File: config.mk
export PLATFORM = asap7
export DESIGN_NAME = hazard_ctrl
export DESIGN_NICKNAME = d
export VERILOG_FILES = /design/src/rtl/hazard_ctrl.sv
export SDC_FILE = /design/constraint.sdc
export NUM_CORES = 1
export LEC_CHECK = 0
export BUFFER_PORTS_ARGS = -buffer_cell BUFx2_ASAP7_75t_R
export CAP_MARGIN = 20
export CORE_MARGIN = 1.5
export CORE_UTILIZATION = 49
export CORNER = TC
export CTS_CLUSTER_DIAMETER = 50
export CTS_CLUSTER_SIZE = 16
export DETAILED_ROUTE_END_ITERATION = 6
export HOLD_SLACK_MARGIN = 5.0
export PLACE_DENSITY = 0.79
export SLEW_MARGIN = 15
export SYNTH_ARGS = -nofsm -noshare
export SYNTH_HDL_FRONTEND = slang
export SYNTH_SLANG_ARGS = --single-unit
File: constraint.sdc
# times in ps, capacitances in fF
create_clock -name clk -period 278 [get_ports clk]
set_input_delay 13.9 -clock clk [delete_from_list [all_inputs] [get_ports clk]]
set_output_delay 13.9 -clock clk [all_outputs]
set_load 10 [all_outputs]
File: src/rtl/hazard_ctrl.sv
// Hazard/stall controller for the 5-stage LC-3b pipeline: EX/MEM/WB tags, forwarding selects, stall/flush sequencing.
// Define HAZ_PERF_CNT_EN to build the saturating stall/flush performance counters.
module hazard_ctrl #(
    parameter int CNT_W = 16
) (
    input  logic             clk,
    input  logic             rst,
    input  logic             id_valid,
    input  logic [2:0]       id_sr1,
    input  logic [2:0]       id_sr2,
    input  logic             id_use_sr1,
    input  logic             id_use_sr2,
    input  logic [2:0]       id_dest,
    input  logic             id_regwrite,
    input  logic             id_is_load,
    input  logic             imem_resp,
    input  logic             dmem_req,
    input  logic             dmem_resp,
    input  logic             br_taken,
    output logic [1:0]       fwd_a,
    output logic [1:0]       fwd_b,
    output logic             stall_if,
    output logic             stall_id,
    output logic             if_bubble,
    output logic             bubble_ex,
    output logic             freeze,
    output logic             flush,
    output logic [CNT_W-1:0] stall_cnt,
    output logic [CNT_W-1:0] flush_cnt
);

    typedef enum logic [1:0] {
        RUN      = 2'd0,
        LD_STALL = 2'd1,
        MEM_WAIT = 2'd2,
        FLUSH    = 2'd3
    } state_t;

    typedef struct packed {
        logic       v;
        logic [2:0] dest;
        logic       rw;
        logic       ld;
    } tag_t;

    typedef struct packed {
        logic       v;
        logic [2:0] dest;
        logic       rw;
    } wb_tag_t;

    state_t  state_q, state_d;
    tag_t    ex_q, ex_d, mem_q, mem_d;
    wb_tag_t wb_q, wb_d;

    logic freeze_c, flush_c, lu_c, miss_c, load_use_c;
    logic [1:0] fwd_a_c, fwd_b_c;

    function automatic logic tag_hit(input logic v, input logic rw,
                                     input logic [2:0] dest, input logic [2:0] r);
        return v & rw & (dest == r);
    endfunction

    function automatic logic [1:0] fwd_sel(input logic use_src, input logic [2:0] r,
                                           input tag_t ex, input tag_t mem, input wb_tag_t wb);
        logic [1:0] sel;
        sel = 2'd0;
        if (use_src) begin
            if (tag_hit(ex.v, ex.rw, ex.dest, r))
                sel = 2'd1;
            else if (tag_hit(mem.v, mem.rw, mem.dest, r))
                sel = 2'd2;
            else if (tag_hit(wb.v, wb.rw, wb.dest, r))
                sel = 2'd3;
        end
        return sel;
    endfunction

    // Event detection with priority freeze > flush > load-use > fetch miss.
    always_comb begin
        load_use_c = id_valid & ex_q.ld &
                     ((id_use_sr1 & tag_hit(ex_q.v, ex_q.rw, ex_q.dest, id_sr1)) |
                      (id_use_sr2 & tag_hit(ex_q.v, ex_q.rw, ex_q.dest, id_sr2)));
        freeze_c   = dmem_req & ~dmem_resp;
        flush_c    = br_taken & mem_q.v & ~freeze_c;
        lu_c       = load_use_c & ~freeze_c & ~flush_c;
        miss_c     = ~imem_resp & ~freeze_c & ~flush_c & ~lu_c;
        fwd_a_c    = fwd_sel(id_use_sr1, id_sr1, ex_q, mem_q, wb_q);
        fwd_b_c    = fwd_sel(id_use_sr2, id_sr2, ex_q, mem_q, wb_q);
    end

    // Outputs are forced quiet while reset is held, since reset is asynchronous.
    always_comb begin
        fwd_a     = rst ? 2'd0 : fwd_a_c;
        fwd_b     = rst ? 2'd0 : fwd_b_c;
        freeze    = ~rst & freeze_c;
        flush     = ~rst & flush_c;
        stall_if  = ~rst & (freeze_c | lu_c);
        stall_id  = ~rst & (freeze_c | lu_c);
        bubble_ex = ~rst & lu_c;
        if_bubble = ~rst & (flush_c | miss_c);
    end

    always_comb begin
        ex_d  = ex_q;
        mem_d = mem_q;
        wb_d  = wb_q;
        if (!freeze_c) begin
            wb_d  = '{v: mem_q.v, dest: mem_q.dest, rw: mem_q.rw};
            mem_d = flush_c ? '0 : ex_q;
            if (lu_c || flush_c || !id_valid)
                ex_d = '0;
            else
                ex_d = '{v: 1'b1, dest: id_dest, rw: id_regwrite, ld: id_is_load};
        end
    end

    always_comb begin
        state_d = state_q;
        case (state_q)
            RUN: begin
                if (freeze_c)
                    state_d = MEM_WAIT;
                else if (flush_c)
                    state_d = FLUSH;
                else if (lu_c)
                    state_d = LD_STALL;
            end
            MEM_WAIT: state_d = freeze_c ? MEM_WAIT : RUN;
            LD_STALL: state_d = RUN;
            FLUSH:    state_d = RUN;
            default:  state_d = RUN;
        endcase
    end

    always_ff @(posedge clk or posedge rst) begin
        if (rst) begin
            state_q <= RUN;
            ex_q    <= '0;
            mem_q   <= '0;
            wb_q    <= '0;
        end else begin
            state_q <= state_d;
            ex_q    <= ex_d;
            mem_q   <= mem_d;
            wb_q    <= wb_d;
        end
    end

`ifdef HAZ_PERF_CNT_EN
    logic [CNT_W-1:0] stall_cnt_q, stall_cnt_d, flush_cnt_q, flush_cnt_d;

    // Counters stick at all-ones rather than wrapping.
    always_comb begin
        stall_cnt_d = stall_cnt_q;
        flush_cnt_d = flush_cnt_q;
        if ((freeze_c || lu_c) && !(&stall_cnt_q))
            stall_cnt_d = stall_cnt_q + CNT_W'(1);
        if (flush_c && !(&flush_cnt_q))
            flush_cnt_d = flush_cnt_q + CNT_W'(1);
    end

    always_ff @(posedge clk or posedge rst) begin
        if (rst) begin
            stall_cnt_q <= '0;
            flush_cnt_q <= '0;
        end else begin
            stall_cnt_q <= stall_cnt_d;
            flush_cnt_q <= flush_cnt_d;
        end
    end

    assign stall_cnt = stall_cnt_q;
    assign flush_cnt = flush_cnt_q;
`else
    assign stall_cnt = '0;
    assign flush_cnt = '0;
`endif

endmodule

==> impl_metrics.env, run 1 <==
export IMPL_outcome="complete, but fails checks"
export IMPL_failing_checks="setup timing"
export IMPL_adder_and_majority_gate_portion_of_the_synthesized_area_pct=0
export IMPL_worst_setup_path_type="flop to output port"
export IMPL_synth_async_reset_ratio_pct=100
export IMPL_leading_register_cell_type_out_of_synthesis="DFFASRHQNx1_ASAP7_75t_R"
export IMPL_core_area_sq_um=36.6
export IMPL_grt_pass1_vias=1438
export IMPL_drt_total_wl_um=451
export IMPL_tritoncts_num_buffers=3
export IMPL_synth_simple_gate_area_share_pct=18.3
export IMPL_postRouteAntennaNets=0
export IMPL_place_inst=231
export IMPL_first_pass_drt_iterations=3
export IMPL_maxCapViolations=0
export IMPL_viasPerCell=5.77
export IMPL_clk_path_buf_depth=2
export IMPL_synthesis_area_per_instance_sq_um=0.135
export IMPL_gr_usage_m4_pct=2.57
export IMPL_setup_worst_path_start_class="flop"
export IMPL_fmax_mhz=3310
export IMPL_max_h_tree_level=1
export IMPL_maximum_number_of_pins_on_one_net_before_global_route_repair=15
export IMPL_p_leak_uw=0.0176
export IMPL_total_number_of_vias=1454
export IMPL_largest_fanout_on_the_critical_path=3
export IMPL_postLayoutCoreUtil_pct=67.3
export IMPL_global_route_wire_length_before_repair_um=713
export IMPL_drc=0
export IMPL_timing_critical_path_arrival_ps=288
export IMPL_drive_above_1_share_pct=35.1
export IMPL_layout_setup_ws_ps=-24.0
export IMPL_std_cell_rows=22
export IMPL_synthCells=138
export IMPL_tritoncts_clock_tree="done"
export IMPL_fillerInstances=188
export IMPL_cts_reportedPaths_clkPinSlew_ps=31
export IMPL_tightest_slew_ps=70.6
export IMPL_share_of_the_clock_period_used_by_the_worst_path_pct=109
export IMPL_ios=62
export IMPL_flow_area_growth_from_synthesis_pct=31.9
export IMPL_timing_hold_worst_class="input port to flop"
export IMPL_synth_warning_count=1
export IMPL_die_width_um=9.17
export IMPL_cts_root_buf="BUFx2_ASAP7_75t_R"
export IMPL_numClockSinks=16
export IMPL_finish_net_count=229
export IMPL_preCtsSetupSlack_ps=17.6
export IMPL_drtIter0Drc=10
export IMPL_globalRouteOverflowTotal=0
export IMPL_finalNonFillerCells=252
export IMPL_detailedPlacementHpwl_um=372
export IMPL_diodes_inserted=0
export IMPL_synth_comb_area_leader="simple AND/OR/NAND/NOR gates"
export IMPL_gp_congestion=0.493
export IMPL_hold_violations=0
export IMPL_ys_seq_elements=16
export IMPL_grt_busiest_layer="M3"
export IMPL_io_buffers=29
export IMPL_timing_final_setup_violations=8
export IMPL_crit_path_end_kind="output port"
export IMPL_synth_compound_gate_area_share_pct=16.0
export IMPL_crit_slowest_cell="DFFASRHQNx1_ASAP7_75t_R"
export IMPL_synth_xor_area_share_pct=16.4
export IMPL_vdd_ir_drop_max_v=0.00239
export IMPL_critical_path_cell_chain="XOR2x1, AND5x2, OR2x2, AND4x2, BUFx6f"
export IMPL_aggregate_global_route_resource_usage_pct=6.53
export IMPL_critical_path_n_buffers_inverters=1
export IMPL_rsz0062_at_grt="true"
export IMPL_relSlewSlack_pct=77.9
export IMPL_clock_skew_final_ps=3.55
export IMPL_synthesis_area_sq_um=18.6
export IMPL_final_max_slew_viol_count=0
export IMPL_clkLatencyLatePin_ps=45
export IMPL_crit_family="simple AND/OR/NAND/NOR gates"
export IMPL_die_h_um=9.17
export IMPL_detail_route_wl_per_cell_um=1.79
export IMPL_power_density_nw_per_um2=8470
export IMPL_effective_utilization_at_floorplan_pct=51.0
export IMPL_maximum_single_stage_delay_on_the_critical_path_ps=79
export IMPL_ys_types=26
export IMPL_globalRoutem3Util_pct=13.5
export IMPL_required_ps=264
export IMPL_seq_area_frac_synth_pct=32.5
export IMPL_finalCriticalPeriod_ps=302
export IMPL_grtUsagem2_pct=12.7
export IMPL_fp_dieArea_sq_um=84.1
routing by layer:
| layer | share of wire (%) | wire length [um] | vias to the layer above |
|---|---|---|---|
| M5 | 6.7 | 30 | 0 |
| M6 | 0 | 0 | 0 |
| M7 | 0 | 0 | - |
| M2 | 33 | 150 | 767 |
| M3 | 49 | 222 | 124 |
| M1 | - | - | 524 |
| M4 | 11 | 49 | 39 |
registers in the layout, summed over array words and instances, names as in the netlist:
signal,cells
mem_q,5
wb_q,5
ex_q,6
what timing repair did:
action	CTS	global route
setup buffers	3	2
setup endpoints to repair	8	8
hold endpoints to repair	7	1
hold buffers	11	1
gates resized for setup	22	0
pin swaps	15	6
area by class of cell:
| type | count | area, sq um | share of cell area (%) |
|---|---|---|---|
| Tie cell | 48 | 2.10 | 8.54 |
| Tap cell | 44 | 1.28 | 5.22 |
| Sequential cell | 16 | 6.07 | 24.7 |
| Multi-Input combinational cell | 74 | 9.48 | 38.5 |
| Inverter | 11 | 0.481 | 1.96 |
| Timing Repair Buffer | 55 | 4.80 | 19.5 |
| Clock buffer | 4 | 0.394 | 1.60 |
power breakdown:
group | leakage (uW) | internal [uW] | switching (uW) | total, uW
Clock | 0.000443 | 23.2 | 22.7 | 45.9
Sequential | 0.00258 | 58.2 | 9.02 | 67.2
Combinational | 0.0146 | 32.5 | 62.7 | 95.2
Total | 0.0176 | 114 | 94.5 | 208
metrics by stage:
stage | hold WS, ps | TNS, ps | area (sq um) | total power [uW]
4_1_cts | 5.06 | -115 | 24.3 | 206
3_3_place_gp | 29.3 | 0 | 22.3 | 156
5_1_grt | 7.53 | -175 | 24.6 | 214
3_5_place_dp | 30.7 | 0 | 22.3 | 157
6_report | 8.67 | -118 | 24.6 | 208
2_1_floorplan | 24.0 | 0 | 20.7 | 148
cell families (layout without fill, tap and decap cells):
group | after synthesis | after routing
buffers and inverters | 46 | 70
XOR/XNOR | 18 | 18
AO/OA/AOI/OAI | 24 | 24
other | 2 | 48
AND/OR/NAND/NOR | 32 | 32
flip-flops | 16 | 16
worst paths after layout:
check	depth (start not counted)	to	slack, ps	startpoint
max in group asynchronous	4	mem_q[2]	216	rst
max	5	bubble_ex	-24	ex_q[2]
min reg2reg	1	mem_q[5]	67	mem_q[5]
min in group asynchronous	4	wb_q[3]	26	rst
max reg2reg	5	ex_q[5]	38	ex_q[2]
min	2	ex_q[5]	9	dmem_req
Yosys cell counts, drive strengths merged (2+ instances only):
cell / n / share of area, %
AO21: 3 / 1.4
OR5: 2 / 1.3
AND3: 8 / 3.8
DFFASRHQN: 16 / 33
XOR2: 12 / 11
AND5: 3 / 3.8
AND4: 6 / 3.4
NAND2: 8 / 3.8
NOR2: 3 / 1.4
AOI21: 5 / 3.1
BUF: 35 / 14
OAI22: 5 / 3.9
OAI21: 2 / 1.3
AO32: 6 / 3.8
INV: 11 / 2.6
XNOR2: 6 / 5.6
placed cells by master, fill, tap and decap left out, types with 8 or more instances in the layout:
master,Yosys,routed
TIELOx1_ASAP7_75t_R,1,32
NAND2x1_ASAP7_75t_R,8,8
DFFASRHQNx1_ASAP7_75t_R,16,16
TIEHIx1_ASAP7_75t_R,1,16
BUFx6f_ASAP7_75t_R,0,8
BUFx2_ASAP7_75t_R,35,36
BUFx3_ASAP7_75t_R,0,14
INVx1_ASAP7_75t_R,11,11
AND3x1_ASAP7_75t_R,8,8
worst reg2reg max path: cells and delay by family, from the launching register on:
family                 cells  stage delay, ps
buffers and inverters      1              19
AO/OA/AOI/OAI              2              54
XOR/XNOR                   1              37
AND/OR/NAND/NOR            1              33
flip-flops                 1              80
Power figures use the tool's default switching activity.
==> inputs of run 2 (changes only) <==
==> constraint.sdc (replaced) <==
# times in ps, capacitances in fF
create_clock -name clk -period 278 [get_ports clk]
set_input_delay 55.6 -clock clk [delete_from_list [all_inputs] [get_ports clk]]
set_output_delay 55.6 -clock clk [all_outputs]
set_load 1 [all_outputs]
==> impl_metrics.env, run 2 (synthesized netlist as in run 1, its figures left out) <==
export IMPL_global_route_wire_length_before_repair_um=687
export IMPL_hold_violations=0
export IMPL_failing_checks="setup timing"
export IMPL_first_pass_drt_iterations=2
export IMPL_std_cell_rows=22
export IMPL_detailedPlacementHpwl_um=373
export IMPL_finalCriticalPeriod_ps=332
export IMPL_finish_net_count=225
export IMPL_final_max_slew_viol_count=0
export IMPL_largest_fanout_on_the_critical_path=3
export IMPL_clkLatencyLatePin_ps=43
export IMPL_relSlewSlack_pct=79.9
export IMPL_globalRouteOverflowTotal=0
export IMPL_total_number_of_vias=1422
export IMPL_dpl_cell_area_sq_um=23.2
export IMPL_grt_pass1_vias=1348
export IMPL_layout_common_cells="TIELOx1_ASAP7_75t_R (32), BUFx3_ASAP7_75t_R (30), BUFx2_ASAP7_75t_R (24)"
export IMPL_drt_total_wl_um=435
export IMPL_numClockSinks=16
export IMPL_hold_ws_ps=31.7
export IMPL_cts_root_buf="BUFx2_ASAP7_75t_R"
export IMPL_diodes_inserted=0
export IMPL_drtIter0Drc=4
export IMPL_drive_above_1_share_pct=33.0
export IMPL_largest_register_by_flop_count="ex_q"
export IMPL_viasPerCell=5.76
export IMPL_power_density_nw_per_um2=6890
export IMPL_max_h_tree_level=1
export IMPL_die_width_um=9.17
export IMPL_vdd_ir_drop_max_v=0.00224
export IMPL_maximum_number_of_pins_on_one_net_before_global_route_repair=14
export IMPL_postLayoutCellArea_sq_um=23.8
export IMPL_timing_critical_path_arrival_ps=277
export IMPL_tightest_slew_ps=64.2
export IMPL_ios=62
export IMPL_die_h_um=9.17
export IMPL_share_of_the_clock_period_used_by_the_worst_path_pct=119
export IMPL_worst_setup_path_type="flop to output port"
export IMPL_postRouteAntennaNets=0
export IMPL_tritoncts_clock_tree="done"
export IMPL_cts_reportedPaths_clkPinSlew_ps=26
export IMPL_timing_hold_worst_class="input port to flop"
export IMPL_rsz0062_at_grt="true"
export IMPL_final_common_cell="TIELOx1_ASAP7_75t_R"
export IMPL_totalPowerFinal_uw=164
export IMPL_aggregate_global_route_resource_usage_pct=6.23
export IMPL_timing_final_setup_violations=8
export IMPL_detail_route_wl_per_cell_um=1.76
export IMPL_clk_path_buf_depth=2
export IMPL_fmax_mhz=3010
export IMPL_finalNonFillerCells=247
export IMPL_maxCapViolations=0
export IMPL_layout_setup_ws_ps=-54.1
export IMPL_ctsHoldBuffers=0
export IMPL_gp_congestion=0.524
export IMPL_drc=0
export IMPL_place_inst=241
export IMPL_effective_utilization_at_floorplan_pct=51.0
export IMPL_outcome="complete, but fails checks"
export IMPL_tritoncts_num_buffers=3
export IMPL_setup_worst_path_start_class="flop"
export IMPL_largest_reg_flops=6
export IMPL_fin_tns_setup_ps=-363
export IMPL_clock_skew_final_ps=2.97
export IMPL_required_ps=222
export IMPL_p_leak_uw=0.0160
export IMPL_io_buffers=29
export IMPL_crit_path_end_kind="output port"
export IMPL_layout_top_registers="ex_q: 6 flops, mem_q: 5 flops, wb_q: 5 flops"
export IMPL_fp_dieArea_sq_um=84.1
export IMPL_core_area_sq_um=36.6
export IMPL_flow_area_growth_from_synthesis_pct=27.4
run 2: cell count changes in the layout (fill, tap and decap cells not counted), sizes merged:
cell,previous run,this run
BUF,59,54
run 2: cell type report:
class,instances,area [sq um]
fillers,202,12.8
multi-input cells,74,9.46
flip-flops and latches,16,6.07
repair buffers,51,4.16
tie cells,48,2.10
well taps,44,1.28
inverters,11,0.481
clock buffers,3,0.219
run 2: repair_timing:
item,in CTS,in global routing
hold endpoints to repair,0,0
endpoints found under the setup margin,8,9
pin swaps,15,1
resized for setup,8,0
setup buffers,1,2
run 2: metrics by stage:
step,setup WS [ps],utilization [%]
after global placement,-5.75,63.4
final,-54.1,65.0
after floorplan,1.38,-
after detailed placement,-7.22,63.4
after global routing,-60.2,65.0
after CTS,-53.7,64.5
run 2: worst max-delay path: stages (launching register included):
cell                     delay [ps]
DFFASRHQNx1_ASAP7_75t_R          78
XOR2x1_ASAP7_75t_R               32
AND5x2_ASAP7_75t_R               43
OR2x2_ASAP7_75t_R                26
AND4x2_ASAP7_75t_R               35
BUFx3_ASAP7_75t_R                18
run 2: path summary, 6_finish.rpt:
check | from | to | slack, ps | cells past startpoint
worst max-delay path | ex_q[4] | bubble_ex | -54 | 5
worst min-delay path | id_regwrite | ex_q[1] | 32 | 2
worst max register to register | ex_q[4] | ex_q[5] | 40 | 5
worst min register to register | mem_q[1] | mem_q[1] | 68 | 1
max in group asynchronous | rst | wb_q[2] | 214 | 3
min in group asynchronous | rst | ex_q[5] | 38 | 3
run 2: power breakdown:
group          internal, uW  switching (uW)  total, uW
Sequential             58.2            8.70       66.9
Clock                  11.2            19.9       31.1
Combinational          32.4            33.4       65.8
run 2: layer usage:
layer / track usage, % / wire length [um]
M5: 2.96 / 28
M6: 0 / 0
M7: 0 / 0
M2: 12.3 / 151
M3: 12.9 / 212
M4: 2.09 / 43
